### src/rtl/delay_scheduler_pkg.sv
// Shared types for the time-multiplexed delay scheduler.
package delay_sched_pkg;

  localparam int DEF_CNT_W = 8;

  typedef enum logic [1:0] {
    ST_IDLE  = 2'd0,
    ST_COUNT = 2'd1,
    ST_DONE  = 2'd2
  } state_t;

endpackage

### src/rtl/delay_scheduler_rr_arbiter.sv
// Combinational round-robin pick: the search starts one past the last owner and wraps.
module rr_arbiter #(
  parameter int NUM_REQ = 4,
  parameter int IDX_W   = $clog2(NUM_REQ)
) (
  input  logic [NUM_REQ-1:0] req,
  input  logic [IDX_W-1:0]   ptr,
  output logic [IDX_W-1:0]   winner,
  output logic               any
);

  function automatic logic [IDX_W-1:0] wrap_add(input logic [IDX_W-1:0] base, input int off);
    int s;
    s = int'(base) + off;
    if (s >= NUM_REQ) s = s - NUM_REQ;
    return IDX_W'(s);
  endfunction

  // Scan from the farthest offset down so the nearest requester after ptr is the final write.
  always_comb begin
    winner = '0;
    any    = 1'b0;
    for (int i = NUM_REQ; i >= 1; i--) begin
      if (req[wrap_add(ptr, i)]) begin
        winner = wrap_add(ptr, i);
        any    = 1'b1;
      end
    end
  end

endmodule

### src/rtl/delay_scheduler.sv
// One programmable one-shot delay counter shared round-robin among NUM_REQ requesters.
module delay_scheduler
  import delay_sched_pkg::*;
#(
  parameter int NUM_REQ = 4,
  parameter int CNT_W   = DEF_CNT_W,
  parameter int IDX_W   = $clog2(NUM_REQ)
) (
  input  logic                     clk,
  input  logic                     reset_n,
  input  logic [NUM_REQ-1:0]       req,
  input  logic [NUM_REQ*CNT_W-1:0] delay_val,
  output logic [NUM_REQ-1:0]       grant,
  output logic [NUM_REQ-1:0]       done,
  output logic                     busy,
  output logic [IDX_W-1:0]         active_id
);

  state_t             r_state;
  logic [CNT_W-1:0]   r_cnt;
  logic [IDX_W-1:0]   r_ptr;
  logic [IDX_W-1:0]   r_active_id;
  logic [NUM_REQ-1:0] r_grant;
  logic [NUM_REQ-1:0] r_done;
  logic               r_busy;

  logic [IDX_W-1:0]   w_winner;
  logic               w_any;
  logic [CNT_W-1:0]   w_delay;
  logic               w_owner_req;

  rr_arbiter #(
    .NUM_REQ(NUM_REQ),
    .IDX_W  (IDX_W)
  ) u_arb (
    .req   (req),
    .ptr   (r_ptr),
    .winner(w_winner),
    .any   (w_any)
  );

  assign w_delay     = delay_val[int'(w_winner)*CNT_W +: CNT_W];
  assign w_owner_req = req[r_active_id];

  // Abort is tested before the zero count so a dropped request never sees done.
  always_ff @(posedge clk or negedge reset_n) begin
    if (!reset_n) begin
      r_state     <= ST_IDLE;
      r_cnt       <= '0;
      r_ptr       <= IDX_W'(NUM_REQ - 1);
      r_active_id <= '0;
      r_grant     <= '0;
      r_done      <= '0;
      r_busy      <= 1'b0;
    end else begin
      case (r_state)
        ST_IDLE: begin
          if (w_any) begin
            r_state     <= ST_COUNT;
            r_grant     <= NUM_REQ'(1) << w_winner;
            r_cnt       <= w_delay;
            r_ptr       <= w_winner;
            r_active_id <= w_winner;
            r_busy      <= 1'b1;
          end
        end
        ST_COUNT: begin
          if (!w_owner_req) begin
            r_state <= ST_IDLE;
            r_grant <= '0;
            r_busy  <= 1'b0;
          end else if (r_cnt == '0) begin
            r_state <= ST_DONE;
            r_done  <= r_grant;
          end else begin
            r_cnt <= r_cnt - CNT_W'(1);
          end
        end
        ST_DONE: begin
          r_state <= ST_IDLE;
          r_done  <= '0;
          r_grant <= '0;
          r_busy  <= 1'b0;
        end
        default: begin
          r_state <= ST_IDLE;
          r_done  <= '0;
          r_grant <= '0;
          r_busy  <= 1'b0;
        end
      endcase
    end
  end

  assign grant     = r_grant;
  assign done      = r_done;
  assign busy      = r_busy;
  assign active_id = r_active_id;

endmodule
### config.mk
export PLATFORM = ihp-sg13g2
export DESIGN_NAME = delay_scheduler
export DESIGN_NICKNAME = d
export VERILOG_FILES = /design/src/rtl/delay_scheduler_pkg.sv /design/src/rtl/delay_scheduler_rr_arbiter.sv /design/src/rtl/delay_scheduler.sv
export SDC_FILE = /design/constraint.sdc
export NUM_CORES = 1
export LEC_CHECK = 0
export BUFFER_PORTS_ARGS = -buffer_cell sg13g2_buf_2
export CAP_MARGIN = 20
export CELL_PAD_IN_SITES_DETAIL_PLACEMENT = 2
export CELL_PAD_IN_SITES_GLOBAL_PLACEMENT = 2
export CORE_UTILIZATION = 30
export DETAILED_ROUTE_END_ITERATION = 8
export GPL_ROUTABILITY_DRIVEN = 0
export PLACE_DENSITY_LB_ADDON = 0.1
export RECOVER_POWER = 50
export REMOVE_ABC_BUFFERS = 1
export SKIP_LAST_GASP = 1
export SYNTH_ARGS = -nofsm -noshare
export SYNTH_HDL_FRONTEND = slang
export SYNTH_SLANG_ARGS = --single-unit
export TNS_END_PERCENT = 50
### constraint.sdc
create_clock -name clk -period 1.35 [get_ports clk]
set_clock_uncertainty 0.15 [all_clocks]
set_input_delay 0.27 -clock clk [delete_from_list [all_inputs] [get_ports clk]]
set_output_delay 0.27 -clock clk [all_outputs]
set_load 0.03 [all_outputs]
==> results of run 1 <==
-- power breakdown --
group	total, W	switching, W	internal [W]
Clock	0.000298	0.000159	0.000139
Combinational	0.00144	0.000724	0.000716
Sequential	0.00143	0.000149	0.00128
Total	0.00317	0.00103	0.00214
-- metal layers --
| layer | GRT usage | routed length, um | vias to the layer above |
|---|---|---|---|
| Metal5 | 0 | 0 | - |
| Metal4 | 0 | 58 | 0 |
| Metal3 | 0.0935 | 3140 | 12 |
| Metal2 | 0.147 | 3700 | 671 |
| Metal1 | - | - | 742 |
-- registers in the layout, indices dropped and copies added (netlist names) --
signal     cells
r_cnt          8
active_id      2
done           4
r_state        2
r_ptr          2
grant          4
busy           1
-- placed cells by master (no fill, tap or decap) --
master / netlist / final
a21o_1: 4 / 4
a21oi_1: 5 / 5
a221oi_1: 7 / 7
a22oi_1: 7 / 7
and2_1: 6 / 6
and3_1: 1 / 1
buf_1: 1 / 23
buf_2: 0 / 54
buf_4: 1 / 9
buf_8: 3 / 3
dfrbpq_1: 23 / 22
dfrbpq_2: 0 / 1
inv_1: 16 / 17
inv_4: 1 / 1
mux2_2: 13 / 13
mux4_1: 3 / 3
nand2_1: 11 / 11
nand2b_1: 5 / 5
nand3_1: 8 / 8
nand3b_1: 1 / 1
nor2_1: 7 / 6
nor2_2: 1 / 2
nor2b_1: 4 / 4
nor3_1: 7 / 5
nor3_2: 1 / 3
nor4_2: 1 / 1
o21ai_1: 15 / 15
or2_1: 1 / 1
or3_1: 1 / 1
-- worst max-delay path: cells and delay by family, from the launching register on --
| kind | cells | cell delay, ps |
|---|---|---|
| AND/OR/NAND/NOR | 3 | 190 |
| flip-flops | 1 | 200 |
| AO/OA/AOI/OAI | 2 | 270 |
| buffers and inverters | 3 | 310 |
| multiplexers | 1 | 210 |
-- path summary, 6_finish.rpt --
path | from | to | depth (start not counted)
worst min register to register | r_cnt[7] | r_cnt[7] | 2
worst min-delay path | r_cnt[7] | r_cnt[7] | 2
max in group asynchronous | reset_n | r_cnt[0] | 2
worst max register to register | r_ptr[1] | r_cnt[0] | 9
min in group asynchronous | reset_n | r_cnt[7] | 1
worst max-delay path | r_ptr[1] | r_cnt[0] | 9
-- cell usage after synthesis --
cell,count
and3_1,1
and2_1,6
nor4_2,1
buf_8,3
nor2b_1,4
buf_4,1
nand3_1,8
dfrbpq_1,23
or3_1,1
inv_4,1
buf_1,1
nor2_2,1
a21o_1,4
mux2_2,13
nor3_2,1
a21oi_1,5
nand2_1,11
nor2_1,7
mux4_1,3
a221oi_1,7
nand2b_1,5
nand3b_1,1
o21ai_1,15
or2_1,1
buf_16,1
nor3_1,7
a22oi_1,7
inv_1,16
-- stage by stage --
stage | hold slack, ps | area, um^2 | setup WS [ps] | setup TNS (ps)
2_1_floorplan | 122 | 2510 | -751 | -8970
3_5_place_dp | 145 | 3270 | -279 | -3220
3_3_place_gp | 147 | 3270 | -209 | -2150
6_report | 157 | 3390 | -115 | -803
5_1_grt | 192 | 3390 | -208 | -2000
4_1_cts | 160 | 3370 | -121 | -977
-- kinds of logic after synthesis --
kind of cell	count (synthesis)
DFF	23
buffers and inverters	23
muxes	16
AOI/OAI and AO/OA	38
and+or+nand+nor	55
-- final cells by class --
| type | instances | share of cell area |
|---|---|---|
| Clock buffer | 5 | 0.0214 |
| Clock inverter | 1 | 0.00161 |
| Inverter | 17 | 0.0289 |
| Multi-Input combinational cell | 109 | 0.384 |
| Sequential cell | 23 | 0.333 |
| Timing Repair Buffer | 84 | 0.232 |
-- what timing repair did --
action,4_1_cts,5_1_grt
cloned,0,0
pin swaps,0,1
gates resized for setup,4,3
setup buffers,1,1
setup endpoints to repair,13,19
==> metrics.md, run 1 <==
| Metric | Value |
|---|---|
| Core area | between 8000 and 9000 um^2 |
| TritonCTS clock tree | built |
| Via count | 1425 |
| Top cells by area, synth | dfrbpq_1 (43%), mux2_2 (9.8%), o21ai_1 (5.1%) |
| Clock sink count | 23 |
| Total grt overflow | 0 |
| Num rows | 24 |
| Initial antenna violation count | 0 |
| Final setup vio count | 10 |
| Hpwl dp | approximately 5.7 mm |
| Leak pwr | 331 nW |
| Die W | ~130 um |
| Final net count | between 200 and 300 |
| Fmax | 683 MHz |
| Layout area overhead | 28.2% |
| Total power | 0.00317 W |
| Main combinational cell family by area after synthesis | simple AND/OR/NAND/NOR gates |
| Synthesized area | 2650 um^2 |
| Multi-input gate area | 1300 um^2 |
| Vias in the first global route | 1594 |
| CP Class | flip-flop to flip-flop |
| Max Fanout on Critical Path | 6 |
| Sequential element share of the synthesized area | 0.426 |
| PortBufs | 48 |
| CTS Buf Count | 5 |
| Clock latency at the later pin of the worst-skew pair | 200 ps |
| Post-synthesis instance total | between 150 and 200 |
| DRC | 0 |
| Fillers | 587 |
| Initial detailed-routing violation count | 67 |
| Pins over their fanout limit | 0 |
| Relative slew slack | 0.915 |
| Multiplexer share of the synthesized area | 0.141 |
| Failing checks | negative setup slack |
| Slew Viols, Final | 0 |
| CTS max path bufs | 2 |
| Yosys warning total | 1 |
| #FFs+latches synth | 23 |
| Peak supply drop | 4.23 mV |
| Yosys top cell area share | 0.426 |
| Non-filler cells, final | 239 |
| Synth unique cells | 28 |
| Worst-path clk slew | 50 ps |
| Hold Violations, Final | 0 |
| CTS root buf | buf_4 |
| Simple-gate share of the synthesized area | 0.189 |
| R2R setup slack | -120 ps |
| Hold-fix buffers, CTS | 0 |
| Antenna viol nets, final | 0 |
| All-layer global routing usage | 0.0586 |
| CP most frequent cell | nand2_1 |
| Vias per cell | 5.96 |
| CP max stage delay | 210 ps |
| Critical path arrival | 1400 ps |
| CP Cell Sequence | nand2b_1 > a21o_1 > a221oi_1 > buf_2 > buf_1 > buf_8 > mux4_1 > nand2_1 > nand2_1 |
| Die Y | 129 um |
| First-pass GRT wire length | 10.5 mm |
| Share of cells above drive strength 1 | 0.364 |
| Unrepaired setup endpoints after global routing | true |
| Worst Hold Class | flip-flop to flip-flop |
| WP data required | about 1300 ps |
| CP max-delay cell | mux4_1 |
| Power density cells | about 940 nW/um^2 |
| Largest area contributor in the netlist | dfrbpq_1 |
| Maxcap violations | 0 |
| H-tree depth | 2 |
| Placed insts | 231 |
| Outcome | finished, violations left |
| Initial core utilization | 0.312 |
| Least-Margin Pin Slew | 213 ps |
| Antenna cells | 0 |
| Drt pass-1 iters | 4 |
| Critical path launch point type | flip-flop |
| Tap cells | 0 |
| Compound-Gate Fraction of Synth Area | 0.155 |
| Post-Route Utilization | 0.399 |
| WL per Instance | 28.8 um |
| Xor and xnor area share after synthesis | 0 |
| Largest net degree at the start of global routing | 9 |
| Worst Setup End Kind | flip-flop |
| Post-route setup slack | -115 ps |
| Syn_area_per_cell | roughly 17 um^2 |
| Die Footprint | 16600 um^2 |
| FF+latch area | 1130 um^2 |
| Routed WL | 6.89 mm |
| I/O pin count | 49 |
| Final period util | 1.09 |
| Fin crit period | 1470 ps |
Note: power is estimated with default switching activity, not from simulation.
==> inputs of run 2 (changes only) <==
--- a/config.mk
+++ b/config.mk
@@ -12,7 +12,7 @@
 export CORE_UTILIZATION = 30
 export DETAILED_ROUTE_END_ITERATION = 8
 export GPL_ROUTABILITY_DRIVEN = 0
-export PLACE_DENSITY_LB_ADDON = 0.1
+export PLACE_DENSITY = 0.75
 export RECOVER_POWER = 50
 export REMOVE_ABC_BUFFERS = 1
 export SKIP_LAST_GASP = 1
==> metrics.md, run 2 (same netlist as run 1, synthesis figures left out) <==
| Metric | Value |
|---|---|
| Outcome | finished, violations left |
| Failing checks | negative setup slack |
| Fmax | 688 MHz (+0.76%) |
| Post-route setup slack | -104 ps (+11.0 ps) |
| Max reg flops | 8 (unchanged) |
| Worst-path clk slew | 50 ps (about the same) |
| Unrepaired setup endpoints after global routing | true |
| Die W | 129 um (unchanged) |
| DRC | 0 (unchanged) |
| Share of cells above drive strength 1 | 0.359 (-0.00515) |
| Vias in the first global route | 1618 (+1.5%) |
| Clock share of power | 0.093 (about the same) |
| Slew Viols, Final | 0 (unchanged) |
| Final setup vio count | 9 (-1) |
| CTS Buf Count | 5 (unchanged) |
| WP data required | 1280 ps (about the same) |
| Pins over their fanout limit | 0 (unchanged) |
| Sequential share of power | 0.445 (-0.007) |
| Net Sw Frac | 0.321 (-0.00472) |
| Antenna cells | 0 (unchanged) |
| Critical path arrival | 1380 ps (-20 ps) |
| WL per Instance | 26.8 um (-7.1%) |
| Worst Hold Class | flip-flop to flip-flop |
| Least-Margin Pin Slew | 260 ps (+47.6 ps) |
| Initial core utilization | 0.312 (unchanged) |
| Power density cells | 923 nW/um^2 (-1.3%) |
| Sw Pwr | 0.00103 W (-0.65%) |
| Hold-fix buffers, CTS | 0 (unchanged) |
| I/O pin count | 49 (unchanged) |
| Clock sink count | 23 (unchanged) |
| Fillers | 592 (+0.85%) |
| Maxcap violations | 0 (unchanged) |
| Final period util | 1.08 (-0.00816) |
| Peak supply drop | 5.07 mV (+20%) |
| Routed WL | 6.64 mm (-3.6%) |
| Relative slew slack | 0.896 (-0.0190) |
| Fin Setup TNS | -659 ps (+144 ps) |
| CTS root buf | buf_4 |
| Placed insts | 239 (+3.5%) |
| Pre-CTS setup slack | -218 ps (+60.8 ps) |
| CTS max path bufs | 2 (unchanged) |
| Max Fanout on Critical Path | 3 (-3) |
| Total grt overflow | 0 (unchanged) |
| Largest net degree at the start of global routing | 9 (unchanged) |
| Worst Setup End Kind | flip-flop |
| Antenna viol nets, final | 0 (unchanged) |
| Layout area overhead | 30.9% |
| Largest Register | r_cnt |
| Tap cells | 0 (unchanged) |
| First-pass GRT wire length | 10.4 mm (-1.3%) |
| Fin crit period | 1450 ps (-11.0 ps) |
| Commonest cells after routing, fill and taps aside | buf_2 (55), buf_1 (30), dfrbpq_1 (22) |
| All-layer global routing usage | 0.0571 (-0.00150) |
| H-tree depth | 2 (unchanged) |
| Cell Int Power | 0.00217 W (+1.5%) |
| Initial antenna violation count | 0 (unchanged) |
| Drt pass-1 iters | 4 (unchanged) |
| Die Y | 129 um (unchanged) |
| Initial detailed-routing violation count | 57 (-15%) |
| R2R setup slack | -100 ps (about the same) |
| PortBufs | 48 (unchanged) |
| Via count | 1379 (-3.2%) |
| Vias per cell | 5.56 (-6.7%) |
| Num rows | 24 (unchanged) |
| Final net count | 287 (+3.2%) |
| CP Class | flip-flop to flip-flop |
| Commonest non-fill, non-tap cell in the layout | buf_2 |
| Die Footprint | 16600 um^2 (unchanged) |
| TritonCTS clock tree | built |
| Core area | 8490 um^2 (unchanged) |
| Non-filler cells, final | 248 (+3.8%) |
| Clock latency at the later pin of the worst-skew pair | 190 ps (about the same) |
| Hpwl dp | 5.54 mm (-2.6%) |
| Critical path launch point type | flip-flop |
| Leak pwr | 326 nW (-1.7%) |
| Hold Violations, Final | 0 (unchanged) |
| Combinational cell fraction of total power | 0.462 (+0.008) |
-- run 2: changes by cell type in the layout (fill, tap and decap cells not counted), sizes merged --
| cell | before | now |
|---|---|---|
| buf | 89 | 98 |
-- run 2: per-stage QoR --
stage                util  cell area (um^2)  hold slack [ps]  power (W)
finish              0.408              3460              156    0.00320
global route        0.408              3460              183    0.00341
CTS                 0.403              3420              158    0.00319
detailed placement  0.393              3330              150    0.00287
global placement    0.393              3330              147    0.00283
floorplan               -              2510              122    0.00225
-- run 2: cell type report --
type	instances	area, um^2	area share
multi-input cells	109	1300	0.375
clock buffers	5	72.6	0.0210
flip-flops and latches	23	1130	0.326
inverters	17	99.8	0.0288
clock inverters	1	5.44	0.00157
repair buffers	93	860	0.248
-- run 2: timing repair --
action | 4_1_cts | 5_1_grt
setup endpoints to repair | 11 | 17
pin swaps | 2 | 1
resized for setup | 3 | 3
setup buffers | 1 | 2
-- run 2: final timing paths --
path	cells past startpoint	from	end
setup / recovery	9	r_ptr[1]	r_cnt[0]
hold / removal	2	r_cnt[7]	r_cnt[7]
setup reg to reg	9	r_ptr[1]	r_cnt[0]
hold reg to reg	2	r_cnt[7]	r_cnt[7]
max in group asynchronous	2	reset_n	r_cnt[2]
min in group asynchronous	1	reset_n	done[2]
-- run 2: metal layers --
| metal | up-vias | wire [um] | GRT usage |
|---|---|---|---|
| Metal5 | - | 1 | 0 |
| Metal4 | 2 | 48 | 0 |
| Metal3 | 4 | 2660 | 0.0838 |
| Metal2 | 617 | 3940 | 0.153 |
| Metal1 | 756 | - | - |
-- run 2: power by group through the flow --
stage                     clock, W  sequential, W  combinational [W]
final                     0.000297        0.00142            0.00148
after global routing      0.000334        0.00145            0.00162
after CTS                 0.000307        0.00143            0.00146
after detailed placement         0        0.00144            0.00144
after global placement           0        0.00143            0.00141
after floorplan                  0        0.00150           0.000745
-- run 2: critical path, cell delays in order (launching register included) --
cell      delay [ps]
dfrbpq_2         200
mux2_2           180
and2_1            90
a221oi_1         100
buf_2            140
buf_1             90
buf_8             80
mux4_1           210
nand2_1           50
nand2_1           50
